## src/rtl/trigger_pulse_shaper.sv

```systemverilog
// Trigger pulse shaper: turns each accepted rising edge of output_trigger into a
// delayed, width-controlled pulse followed by a holdoff, with accepted/missed counters.
module trigger_pulse_shaper #(
  parameter int CNT_W      = 16,
  parameter int TRIG_CNT_W = 32,
  parameter int MISS_CNT_W = 16
) (
  input  logic                  clock,
  input  logic                  scen_reset,
  input  logic                  enable,
  input  logic                  output_trigger,
  input  logic [CNT_W-1:0]      delay_cycles,
  input  logic [CNT_W-1:0]      width_cycles,
  input  logic [CNT_W-1:0]      holdoff_cycles,
  input  logic                  count_clear,
  output logic                  trig_out,
  output logic                  busy,
  output logic [TRIG_CNT_W-1:0] trig_count,
  output logic [MISS_CNT_W-1:0] missed_count
);

  typedef enum logic [1:0] {
    IDLE    = 2'd0,
    DELAY   = 2'd1,
    PULSE   = 2'd2,
    HOLDOFF = 2'd3
  } state_t;

  localparam logic [CNT_W-1:0]      CNT_ZERO = {CNT_W{1'b0}};
  localparam logic [CNT_W-1:0]      CNT_ONE  = {{(CNT_W-1){1'b0}}, 1'b1};
  localparam logic [TRIG_CNT_W-1:0] TRIG_ONE = {{(TRIG_CNT_W-1){1'b0}}, 1'b1};
  localparam logic [MISS_CNT_W-1:0] MISS_ONE = {{(MISS_CNT_W-1){1'b0}}, 1'b1};
  localparam logic [MISS_CNT_W-1:0] MISS_MAX = {MISS_CNT_W{1'b1}};

  // A programmed width of zero still produces a one-cycle pulse.
  function automatic logic [CNT_W-1:0] last_pulse_index(input logic [CNT_W-1:0] w);
    if (w == CNT_ZERO) begin
      return CNT_ZERO;
    end else begin
      return w - CNT_ONE;
    end
  endfunction

  state_t           state_r;
  logic             prev_r;
  logic [CNT_W-1:0] cnt_r;
  logic [CNT_W-1:0] width_sh_r;
  logic [CNT_W-1:0] holdoff_sh_r;
  logic             rise_s;
  logic             accept_s;
  logic             missed_s;
  logic             enter_pulse_s;

  // Edge detection and per-state accept/miss/pulse-entry decode.
  always_comb begin
    rise_s        = output_trigger & ~prev_r;
    accept_s      = 1'b0;
    missed_s      = 1'b0;
    enter_pulse_s = 1'b0;
    case (state_r)
      IDLE: begin
        accept_s      = rise_s & enable;
        enter_pulse_s = rise_s & enable & (delay_cycles == CNT_ZERO);
      end
      DELAY: begin
        missed_s      = rise_s & enable;
        enter_pulse_s = (cnt_r == CNT_ZERO);
      end
      PULSE:   missed_s = rise_s & enable;
      HOLDOFF: missed_s = rise_s & enable;
      default: missed_s = 1'b0;
    endcase
  end

  // Sequencer: edge register, shadow settings, down-counter and registered outputs.
  always_ff @(posedge clock) begin
    if (scen_reset) begin
      state_r      <= IDLE;
      prev_r       <= 1'b0;
      cnt_r        <= CNT_ZERO;
      width_sh_r   <= CNT_ZERO;
      holdoff_sh_r <= CNT_ZERO;
      trig_out     <= 1'b0;
      busy         <= 1'b0;
    end else begin
      prev_r <= output_trigger;
      case (state_r)
        IDLE: begin
          if (accept_s) begin
            width_sh_r   <= width_cycles;
            holdoff_sh_r <= holdoff_cycles;
            busy         <= 1'b1;
            if (enter_pulse_s) begin
              state_r  <= PULSE;
              cnt_r    <= last_pulse_index(width_cycles);
              trig_out <= 1'b1;
            end else begin
              state_r <= DELAY;
              cnt_r   <= delay_cycles - CNT_ONE;
            end
          end
        end
        DELAY: begin
          if (enter_pulse_s) begin
            state_r  <= PULSE;
            cnt_r    <= last_pulse_index(width_sh_r);
            trig_out <= 1'b1;
          end else begin
            cnt_r <= cnt_r - CNT_ONE;
          end
        end
        PULSE: begin
          if (cnt_r == CNT_ZERO) begin
            trig_out <= 1'b0;
            if (holdoff_sh_r != CNT_ZERO) begin
              state_r <= HOLDOFF;
              cnt_r   <= holdoff_sh_r - CNT_ONE;
            end else begin
              state_r <= IDLE;
              busy    <= 1'b0;
            end
          end else begin
            cnt_r <= cnt_r - CNT_ONE;
          end
        end
        HOLDOFF: begin
          if (cnt_r == CNT_ZERO) begin
            state_r <= IDLE;
            busy    <= 1'b0;
          end else begin
            cnt_r <= cnt_r - CNT_ONE;
          end
        end
        default: begin
          state_r  <= IDLE;
          cnt_r    <= CNT_ZERO;
          trig_out <= 1'b0;
          busy     <= 1'b0;
        end
      endcase
    end
  end

  // Status counters; clear has priority over a coincident increment.
  always_ff @(posedge clock) begin
    if (scen_reset || count_clear) begin
      trig_count   <= {TRIG_CNT_W{1'b0}};
      missed_count <= {MISS_CNT_W{1'b0}};
    end else begin
      if (enter_pulse_s) begin
        trig_count <= trig_count + TRIG_ONE;
      end
      if (missed_s && (missed_count != MISS_MAX)) begin
        missed_count <= missed_count + MISS_ONE;
      end
    end
  end

endmodule

```

## config.mk

```make
export PLATFORM = ihp-sg13g2
export DESIGN_NAME = trigger_pulse_shaper
export DESIGN_NICKNAME = d
export VERILOG_FILES = /design/src/rtl/trigger_pulse_shaper.sv
export SDC_FILE = /design/constraint.sdc
export NUM_CORES = 1
export LEC_CHECK = 0
export BUFFER_PORTS_ARGS = -buffer_cell sg13g2_buf_2
export CORE_ASPECT_RATIO = 0.6
export CORE_MARGIN = 25
export CORE_UTILIZATION = 50
export DETAILED_ROUTE_END_ITERATION = 10
export HOLD_SLACK_MARGIN = 0.1
export PLACE_DENSITY = 0.72
export SYNTH_ARGS = -nofsm -noshare
export SYNTH_HDL_FRONTEND = slang
export SYNTH_SLANG_ARGS = --single-unit
```

## constraint.sdc

```tcl
create_clock -name clock -period 1.9 [get_ports clock]
set_clock_uncertainty 0.1 [all_clocks]
set_input_delay 0.19 -clock clock [delete_from_list [all_inputs] [get_ports clock]]
set_output_delay 0.19 -clock clock [all_outputs]
set_load 0.02 [all_outputs]
```

# == Yosys cells after proc, flatten, opt, wreduce, memory -nomap -nowiden ==
# Index checks and enable logic that the tools add are counted.
# Widths: inputs -> output; s select.
# totals
out_inout_bits,50
input_bits,53
regBits,101
# classes
n_mux,27
n_eq_ne,11
add_sub_neg,7
n_bitwise,4
n_reduce_logical,16
# op_table
op,count
$mux 16,8
$sub 16x1->16 const B,5
$logic_not 16->1,4
$pmux 16 s4,1
$add 32x1->32 const B,1
$add 16x1->16 const B,1
$ne 16x16->1 const B,1
$reduce_bool 16->1,1
$mux 2,6
$ne 2x2->1 const B,6
$mux 1,8
$pmux 2 s4,1
$pmux 1 s3,2
$reduce_and 3->1,2
$reduce_bool 3->1,2
$reduce_and 5->1,1
$eq 2x2->1 const B,2
$reduce_and 4->1,1
$and 1x1->1,3
$ne 3x3->1 const B,1
$reduce_or 3->1,1
$eq 2x1->1 const B,1
$logic_not 2->1,1
$pmux 1 s2,1
4 further kinds,4

# == Depth between registers and ports, before layout ==
# Gate-level depths: netlist of run 1.
# logic_depth
ltp_word,8
mapped_depth,11
ltp_nobuf,7

# == Worst setup path after synthesis of run 1 ==
# Ideal clock, no wire load.
# synth_path
kind,input port to flip-flop
startpoint,in delay_cycles[0]
endpoint,reg trig_count[25]
path_slack_ps,249
arrival_time_ps,1428
stages,11
n_path_buf,4
setup_time_ps,124
path_cell_list,buf_4 nor3_2 nand4_1 buf_4 or4_1 buf_4 buf_8 a21o_1 nor4_1 xnor2_1 nor2_1
# synth_via
elab_chain_cells,3
# synth_lines
element,line_no,source
"start, declared",12,"input logic [CNT_W-1:0] delay_cycles,"
$logic_not 16->1,63,enter_pulse_s = rise_s & enable & (delay_cycles == CNT_ZERO);
$and 1x1->1,63,
$pmux 1 s2,60,case (state_r)
"end signal, assigned",147,trig_count <= {TRIG_CNT_W{1'b0}};
"end signal, assigned",151,trig_count <= trig_count + TRIG_ONE;
"end, declared",18,"output logic [TRIG_CNT_W-1:0] trig_count,"
# No other way between the ends.
# A chain may end at the register's enable or synchronous reset.

# == Worst setup path after layout of run 1 ==
# layout_path
startpoint,in width_cycles[1]
endpoint,reg cnt_r[14]
# layout_via
elab_chain_cells,5
# layout_lines
element,line_no,source
"start, declared",13,"input logic [CNT_W-1:0] width_cycles,"
$sub 16x1->16 / $logic_not 16->1 (equally long branches),"40, 37",
$mux 16 *,37,if (w == CNT_ZERO) begin
$mux 16 *,93,if (enter_pulse_s) begin
$mux 16 *,89,if (accept_s) begin
$pmux 16 s4 *,87,case (state_r)
"end signal, assigned",95,cnt_r <= last_pulse_index(width_cycles);
"end signal, assigned",99,cnt_r <= delay_cycles - CNT_ONE;
"end signal, assigned",106,cnt_r <= last_pulse_index(width_sh_r);
"end, declared",46,logic [CNT_W-1:0] cnt_r;
# Mark *: on every way between the ends. The rest lies on a longest branch, timed or not. The select of a mux whose other input is x is not followed.

==> results.md, run 1 <==
* Final setup fails at 0
* Initial Util at 0.516
* Tightest Pin Transition at 398 ps
* Worst hold path startpoint: count_clear
* Max-cap violations at 0
* Core Region at approximately 24000 um^2
* Top cells by area, synth: dfrbpq_1 41%, xnor2_1 6.3%, nand2_1 6.2%
* Pins over their fanout limit at 1
* Skew-Pair Late Insertion Delay at approximately 290 ps
* Share of layout cells above drive strength 1 at 0.149
* Synth Register Bits at 101
* Most common cell in the netlist: nand2_1
* Clock Power Share at 0.340
* Internal at between 4 and 5 mW
* Largest family of logic cells by synthesized area: simple AND/OR/NAND/NOR gates
* Mux cell area share after synthesis at 0.00897
* CTS tree: built
* Fillers at 1265
* Worst R2R Setup Slack at 120 ps
* Htree depth at 4
* Sw frac at 0.201
* Tap cells at 0
* Sw power at 1.14 mW
* Reg clk slew, reported paths at approximately 30 ps
* Fin area at 15300 um^2
* Fin crit share at 0.945
* Post-synthesis cell type count at 34
* Height of the die at 171 um
* Reg2reg start: cnt_r[9]
* Min-delay worst type: in2reg
* Compound-Gate Fraction of Synth Area at 0.120
* Final HPWL DP at 23700 um
* DRT iter0 DRCs at around 320
* PortBufs at 102
* Hold endpoint: trig_count[8]
* Die Wd at 251 um
* Main synth FF type: dfrbpq_1
* Crit end category: register
* GP Congestion at about 0.57
* Max Buffers Root-to-Sink at 2
* Count of pins over their slew limit at 0
* Status: finished, violations left
* CTS buffer count at 17
* Synthesized instance count at 825
* Reg-to-Reg End: cnt_r[3]
* Final wirelength at 29100 um
* Post-synthesis xor/xnor area fraction at 0.0957
* Static leakage at 586 nW
* Largest net degree at the start of global routing at 17
* Sequential share of the synthesized area at 0.408
* Critical path required time at 1970 ps
* Sink Count at 101
* Combinational Power Share at 0.127
* CTS root buf: buf_8
* Routed WL per cell at between 20 and 30 um
* WP data arrival at 1870 ps
* Fin crit period at 1800 ps
* RSZ-0062 raised after global routing: no
* Final Core Density at 0.650
* Area after DPL at 13900 um^2
* DR pass1 iterations at 5
* R2R cell count at 9
* Post-layout power at about 5.7 mW
* WS Path Type: in2reg
* Cell Area, Synth at 12100 um^2
* Vias per std cell at 5.74
* Max transition margin at 0.841
* Cell taking the most area after synthesis: dfrbpq_1
* Post-Syn Area per Cell at around 15 um^2
* First-pass GRT wire length at 45100 um
* Synth-to-layout area growth at 25.9%
* VDD IR-drop max at 6.60 mV
* Initial antenna violation count at 0
* Ys Warns at 1
* # DRC at 0
* WHS Path Cells at 3
* Diodes inserted at 0
* Commonest cells in the netlist: 103 x nand2_1, 101 x dfrbpq_1, 97 x nor2_1
* Simple-gate share of the synthesized area at 0.304
* Global-route usage over all layers at 0.0909
* Share of the synthesized area in the top cell type at 0.408
* Final ANT Viol Nets at 0
* Violated checks: max-fanout violations
* IO Count at 103
* Routed vias at 6359
* Setup TNS at 0 ps
* Final hold vios at 0
* Crit Path Max Fanout at 5
* GRT overflow at 0
* Row cnt at 31
* Fmax at 557 MHz
* Crit start category: primary input
* Die Area at roughly 43000 um^2
* Number of global-route vias before repair at 6683
* Flop pwr share at 0.533
* Final nets at between 1000 and 1500
* PwrDens at 372 nW/um^2
[power groups by stage]
stage          combinational (mW)  clock, mW  sequential [mW]
2_1_floorplan               0.452          0             3.03
3_3_place_gp                0.646          0             3.05
3_5_place_dp                0.647          0             3.05
4_1_cts                     0.692       1.97             3.02
5_1_grt                     0.787       2.04             3.03
6_report                    0.722       1.93             3.03
[flip-flops by register name, summed over array words and instances, names as in the netlist]
signal / cells
state_r: 2
busy: 1
holdoff_sh_r: 16
cnt_r: 16
trig_out: 1
prev_r: 1
trig_count: 32
width_sh_r: 16
missed_count: 16
[timing repair]
action / in CTS / in global routing
resized for setup: 0 / 4
hold buffers: 33 / 0
endpoints found under the setup margin: 0 / 47
hold endpoints to repair: 36 / 0
setup buffers: 0 / 2
[layer usage]
metal	track usage	routed length [um]	vias up	share of wire
Metal1	-	-	3364	-
Metal2	0.199	14100	2859	0.48
Metal3	0.166	14400	122	0.49
Metal4	0	537	14	0.018
Metal5	0.00122	146	-	0.0050
[worst max-delay path, cell delays in order]
cell           delay, ps
dlygate4sd3_1        360
buf_2                110
nor4_2               230
buf_1                150
nand4_1              140
mux2_1               200
a21oi_1               80
o21ai_1              140
and4_1               200
nor3_1                50
[worst max-delay path by stage]
| stage | slack (ps) | start | depth (start not counted) | to |
|---|---|---|---|---|
| floorplan | 250 | delay_cycles[0] | 11 | trig_count[25] |
| global placement | 90 | delay_cycles[8] | 10 | cnt_r[3] |
| detailed placement | 40 | delay_cycles[8] | 10 | cnt_r[3] |
| CTS | 80 | cnt_r[9] | 8 | trig_count[22] |
| global route | 0.5 | holdoff_sh_r[4] | 9 | cnt_r[14] |
| finish | 100 | width_cycles[1] | 10 | cnt_r[14] |
[logic make-up after synthesis]
kind of cell | count (synthesis)
muxes | 6
and+or+nand+nor | 399
other | 1
DFF | 101
buffers and inverters | 101
AOI/OAI and AO/OA | 137
xor gates and xnor gates | 80
[cell usage in the layout (no fill, tap or decap), types with 8 or more instances in the layout]
master	count
a21o_1	11
a21oi_1	50
a221oi_1	27
and3_1	11
and4_1	8
buf_1	69
buf_16	16
buf_2	113
dfrbpq_1	101
dlygate4sd3_1	33
inv_1	46
nand2_1	103
nand2b_1	13
nand3_1	26
nand4_1	13
nor2_1	95
nor2b_1	18
nor3_1	39
nor3_2	11
nor4_1	19
nor4_2	12
o21ai_1	41
or4_1	10
tiehi	101
xnor2_1	53
xor2_1	27
[through the flow]
step,std cells,setup WS (ps),hold WS [ps]
finish,1108,104,118
floorplan,925,249,180
global route,1108,0.512,147
global placement,1045,86.7,200
detailed placement,1045,43.4,204
CTS,1106,76.8,114
[layout make-up]
cell class                 count  area [um^2]  area share
clock inverter                11         59.9     0.00392
timing repair buffer         221         2160       0.141
multi-input combinational    622         6440       0.421
clock buffer                  17          749      0.0490
sequential                   101         4950       0.324
inverter                      35          191      0.0125
tie                          101          733      0.0480
Note: power is estimated with default switching activity, not from simulation.
==> run 2: changes to the inputs <==
--- a/config.mk
+++ b/config.mk
@@ -8,10 +8,10 @@
 export BUFFER_PORTS_ARGS = -buffer_cell sg13g2_buf_2
 export CORE_ASPECT_RATIO = 0.6
 export CORE_MARGIN = 25
-export CORE_UTILIZATION = 50
+export CORE_UTILIZATION = 40
 export DETAILED_ROUTE_END_ITERATION = 10
 export HOLD_SLACK_MARGIN = 0.1
-export PLACE_DENSITY = 0.72
+export SKIP_LAST_GASP = 1
 export SYNTH_ARGS = -nofsm -noshare
 export SYNTH_HDL_FRONTEND = slang
 export SYNTH_SLANG_ARGS = --single-unit
==> constraint.sdc (replaced) <==
create_clock -name clock -period 1.9 [get_ports clock]
set_clock_uncertainty 0.1 [all_clocks]
set_input_delay 0.19 -clock clock [delete_from_list [all_inputs] [get_ports clock]]
set_output_delay 0.19 -clock clock [all_outputs]
set_load 0.01 [all_outputs]
==> results.md, run 2 (synthesis gave the netlist of run 1 again) <==
* Worst hold margin at between 100 and 150 ps
* Worst R2R Setup Slack at 70 ps
* Largest net degree at the start of global routing at 17
* Vias per std cell at 5.75
* Routed WL per cell at about 26 um
* Final hold vios at 0
* Fin crit share at 0.969
* Pins over their fanout limit at 1
* Die Wd at 275 um
* Commonest non-fill, non-tap cell in the layout: buf_2
* Flop pwr share at 0.531
* Final Core Density at 0.518
* Fin crit period at approximately 1800 ps
* Worst path slowest cell: dlygate4sd3_1
* Max transition margin at 0.866
* Crit start category: primary input
* WP data arrival at 1910 ps
* GRT overflow at 0
* Crit path cell chain: dlygate4sd3_1, buf_2, nor4_2, buf_2, buf_1, nand2_2, nor4_1, buf_1, nor2_1, a221oi_1, and4_1, nor3_1
* RSZ-0062 raised after global routing: yes
* Skew-Pair Late Insertion Delay at 300 ps
* Routed vias at 6461
* Min-delay worst type: in2reg
* CTS buffer count at 17
* Static leakage at 961 nW
* CTS tree: built
* Height of the die at 185 um
* # DRC at 0
* DRT iter0 DRCs at 344
* Multi-input logic area at between 6000 and 7000 um^2
* Final wirelength at about 29000 um
* Reg clk slew, reported paths at 30 ps
* Fmax at 543 MHz
* Crit end category: register
* Core Region at 29700 um^2
* Clock Power Share at 0.341
* Sink Count at approximately 100
* PwrDens at 370 nW/um^2
* Final HPWL DP at 23600 um
* Global-route usage over all layers at 0.0756
* Fillers at roughly 1800
* Area after DPL at 13900 um^2
* Final setup fails at 0
* Synth-to-layout area growth at 26.6%
* Htree depth at 4
* Register area at around 5000 um^2
* CTS root buf: buf_8
* Reg with most FFs: trig_count
* DR pass1 iterations at 4
* PortBufs at 102
* Initial Util at 0.409
* WS Path Type: in2reg
* Die Area at 50800 um^2
* Combinational Power Share at 0.128
* Sw frac at 0.200
* Status: finished, violations left
* Share of layout cells above drive strength 1 at 0.140
* Tap cells at 0
* Final nets at approximately 1200
* Max-cap violations at 0
* Row cnt at 35
* Tightest Pin Transition at 336 ps
* Worst slack at placement at 6.74 ps
* Sw power at 1.14 mW
* Internal at 4.55 mW
* Final WS setup at 58.5 ps
* Crit Path Max Fanout at 6
* Max Buffers Root-to-Sink at 2
* Diodes inserted at 0
* Violated checks: max-fanout violations
* Initial antenna violation count at 0
* Final ANT Viol Nets at 0
* Number of global-route vias before repair at 6935
* Fin area at roughly 15000 um^2
* Final Non-Filler Cells at 1124
* IO Count at just over 100
* Count of pins over their slew limit at 0
* Critical path required time at 1970 ps
* VDD IR-drop max at 4.28 mV
* First-pass GRT wire length at 45100 um
* Commonest non-fill, non-tap cells in the layout: 107 x buf_2, 103 x nand2_1, 101 x dfrbpq_1, 101 x tiehi, 97 x nor2_1
* Cells after DPL at between 1000 and 1500
* CP max stage delay at 360 ps
* GP Congestion at 0.502
* Max FFs per register at 32
## run 2: layout make-up
cell class | count | share of cell area
clock buffers | 17 | 0.0488
tie cells | 101 | 0.0477
inverters | 35 | 0.0124
flip-flops and latches | 101 | 0.322
multi-input cells | 622 | 0.417
clock inverters | 11 | 0.00390
repair buffers | 237 | 0.148
## run 2: path summary, 6_finish.rpt
kind	to	startpoint	depth (start not counted)
max	cnt_r[7]	width_cycles[2]	12
min	width_sh_r[0]	width_cycles[0]	4
max reg2reg	cnt_r[9]	cnt_r[9]	6
min reg2reg	missed_count[15]	missed_count[15]	2
## run 2: metrics by stage
stage	TNS (ps)	total power [mW]
5_1_grt	-11.3	5.88
3_5_place_dp	0	3.70
6_report	0	5.69
4_1_cts	0	5.70
2_1_floorplan	0	3.48
3_3_place_gp	0	3.70
## run 2: power by group through the flow
stage | logic, mW | registers [mW] | clock network [mW]
floorplan | 0.452 | 3.03 | 0
global placement | 0.656 | 3.04 | 0
detailed placement | 0.657 | 3.05 | 0
CTS | 0.705 | 3.02 | 1.98
global route | 0.794 | 3.03 | 2.06
finish | 0.730 | 3.02 | 1.94
## run 2: worst max-delay path, delay by kind of cell
kind | cells | cell delay (ps)
buffers and inverters | 5 | 830
AND/OR/NAND/NOR | 6 | 670
AO/OA/AOI/OAI | 1 | 200
## run 2: timing repair
| item | in CTS | in global routing |
|---|---|---|
| setup buffers | 0 | 5 |
| setup endpoints to repair | 0 | 16 |
| endpoints found under the hold margin | 37 | 0 |
| hold buffers | 34 | 0 |
| gates resized for setup | 0 | 1 |
## run 2: metal layers
| layer | vias to the layer above | wire length [um] | global-route usage | share of wire |
|---|---|---|---|---|
| Metal2 | 2964 | 13700 | 0.160 | 0.47 |
| Metal5 | - | 76 | 0.000669 | 0.0026 |
| Metal3 | 95 | 14900 | 0.142 | 0.51 |
| Metal1 | 3398 | - | - | - |
| Metal4 | 4 | 433 | 0.00129 | 0.015 |
==> run 3: changes to the inputs <==
==> constraint.sdc (replaced) <==
create_clock -name clock -period 2 [get_ports clock]
set_clock_uncertainty 0.1 [all_clocks]
set_input_delay 0.2 -clock clock [delete_from_list [all_inputs] [get_ports clock]]
set_output_delay 0.2 -clock clock [all_outputs]
set_load 0.05 [all_outputs]
==> results.md, run 3 (synthesis gave the netlist of run 1 again) <==
* Status: finished, violations left
* Violated checks: max-fanout violations
* Fmax at ~530 MHz
* Worst R2R Setup Slack at approximately 120 ps
* Tap cells at 0
* Height of the die at 185 um
* Final hold vios at 0
* Largest net degree at the start of global routing at 17
* Commonest non-fill, non-tap cell in the layout: buf_2
* Fin crit share at 0.939
* Crit start category: register
* Min-delay worst type: reg2reg
* Global-route usage over all layers at 0.0757
* Static leakage at 966 nW
* Tightest Pin Transition at roughly 340 ps
* CTS buffer count at 17
* Sw power at about 1.1 mW
* Pins over their fanout limit at 1
* Post-layout power at about 5.4 mW
* Fin crit period at 1880 ps
* GP Congestion at 0.501
* Final WS setup at 122 ps
* Final nets at ~1200
* WP data arrival at about 2000 ps
* Vias per std cell at 5.71
* Final HPWL DP at 23500 um
* Worst slack at placement at approximately 63 ps
* Share of layout cells above drive strength 1 at 0.141
* Max-cap violations at 0
* Clock Power Share at 0.342
* Initial Util at 0.409
* Commonest non-fill, non-tap cells in the layout: 107 x buf_2, 103 x nand2_1, 101 x dfrbpq_1, 101 x tiehi, 97 x nor2_1
* Initial antenna violation count at 0
* WS Path Type: reg2reg
* DR pass1 iterations at 4
* Diodes inserted at 0
* Sink Count at approximately 100
* Setup TNS at 0 ps
* Final setup fails at 0
* Cells after DPL at 1037
* VDD IR-drop max at between 6 and 7 mV
* Combinational Power Share at 0.128
* Max FFs per register at 32
* Htree depth at 4
* Die Area at 50800 um^2
* Count of pins over their slew limit at 0
* Internal at 4.32 mW
* Final wirelength at 29300 um
* Final Non-Filler Cells at 1106
* Sw frac at 0.202
* IO Count at 103
* CTS root buf: buf_8
* PortBufs at roughly 100
* DRT iter0 DRCs at 353
* Final Core Density at 0.515
* Crit Path Max Fanout at 5
* Reg clk slew, reported paths at roughly 30 ps
* CTS tree: built
* # DRC at 0
* Core Region at slightly below 30000 um^2
* Final ANT Viol Nets at 0
* Row cnt at 35
* Reg with most FFs: trig_count
* Number of global-route vias before repair at 6688
* Routed vias at 6320
* Flop pwr share at 0.530
* PwrDens at 355 nW/um^2
* Critical path required time at 2080 ps
* Max Buffers Root-to-Sink at 2
* Crit end category: register
* Max transition margin at 0.863
* Skew-Pair Late Insertion Delay at 300 ps
* First-pass GRT wire length at 44600 um
* Routed WL per cell at roughly 26 um
* GRT overflow at 0
* Die Wd at roughly 270 um
* Synth-to-layout area growth at 25.8%
* RSZ-0062 raised after global routing: no
-- run 3: layout make-up --
type / instances / area [um^2]
Clock inverter: 11 / 59.9
Multi-Input combinational cell: 622 / 6420
Sequential cell: 101 / 4950
Fill cell: 1766 / 14400
Tie cell: 101 / 733
Inverter: 35 / 191
Timing Repair Buffer: 219 / 2160
Clock buffer: 17 / 749
-- run 3: path summary, 6_finish.rpt --
kind / endpoint / depth (start not counted) / start
worst max-delay path: trig_count[22] / 8 / cnt_r[9]
worst min register to register: missed_count[15] / 2 / missed_count[15]
worst max register to register: trig_count[22] / 8 / cnt_r[9]
worst min-delay path: missed_count[15] / 2 / missed_count[15]
-- run 3: timing repair --
item | 4_1_cts | 5_1_grt
setup endpoints to repair | 0 | 6
hold buffers | 35 | 0
endpoints found under the hold margin | 39 | 0
gates resized for setup | 0 | 1
setup buffers | 0 | 6
-- run 3: critical path: stages, from the launching register on --
cell,delay [ps]
dfrbpq_1,200
or4_1,290
or4_1,270
nor4_2,180
o21ai_1,230
buf_1,170
nor4_2,160
xnor2_1,120
nor2_1,40
-- run 3: power by group through the flow --
| stage | clock, mW | combinational, mW | sequential, mW |
|---|---|---|---|
| floorplan | 0 | 0.429 | 2.88 |
| global placement | 0 | 0.621 | 2.89 |
| detailed placement | 0 | 0.622 | 2.90 |
| CTS | 1.90 | 0.668 | 2.87 |
| global route | 1.97 | 0.754 | 2.88 |
| finish | 1.85 | 0.691 | 2.87 |
-- run 3: per-stage QoR --
step	area (um^2)	hold slack (ps)
detailed placement	13800	200
floorplan	12900	188
global placement	13800	199
global route	15300	234
finish	15300	213
CTS	15200	212
-- run 3: per-layer routing --
layer / up-vias / GRT usage / part of all wire / wire [um]
Metal1: 3364 / - / - / -
Metal2: 2839 / 0.167 / 0.48 / 14100
Metal3: 109 / 0.135 / 0.49 / 14300
Metal4: 8 / 0.00137 / 0.023 / 670
Metal5: - / 0.00201 / 0.0081 / 238
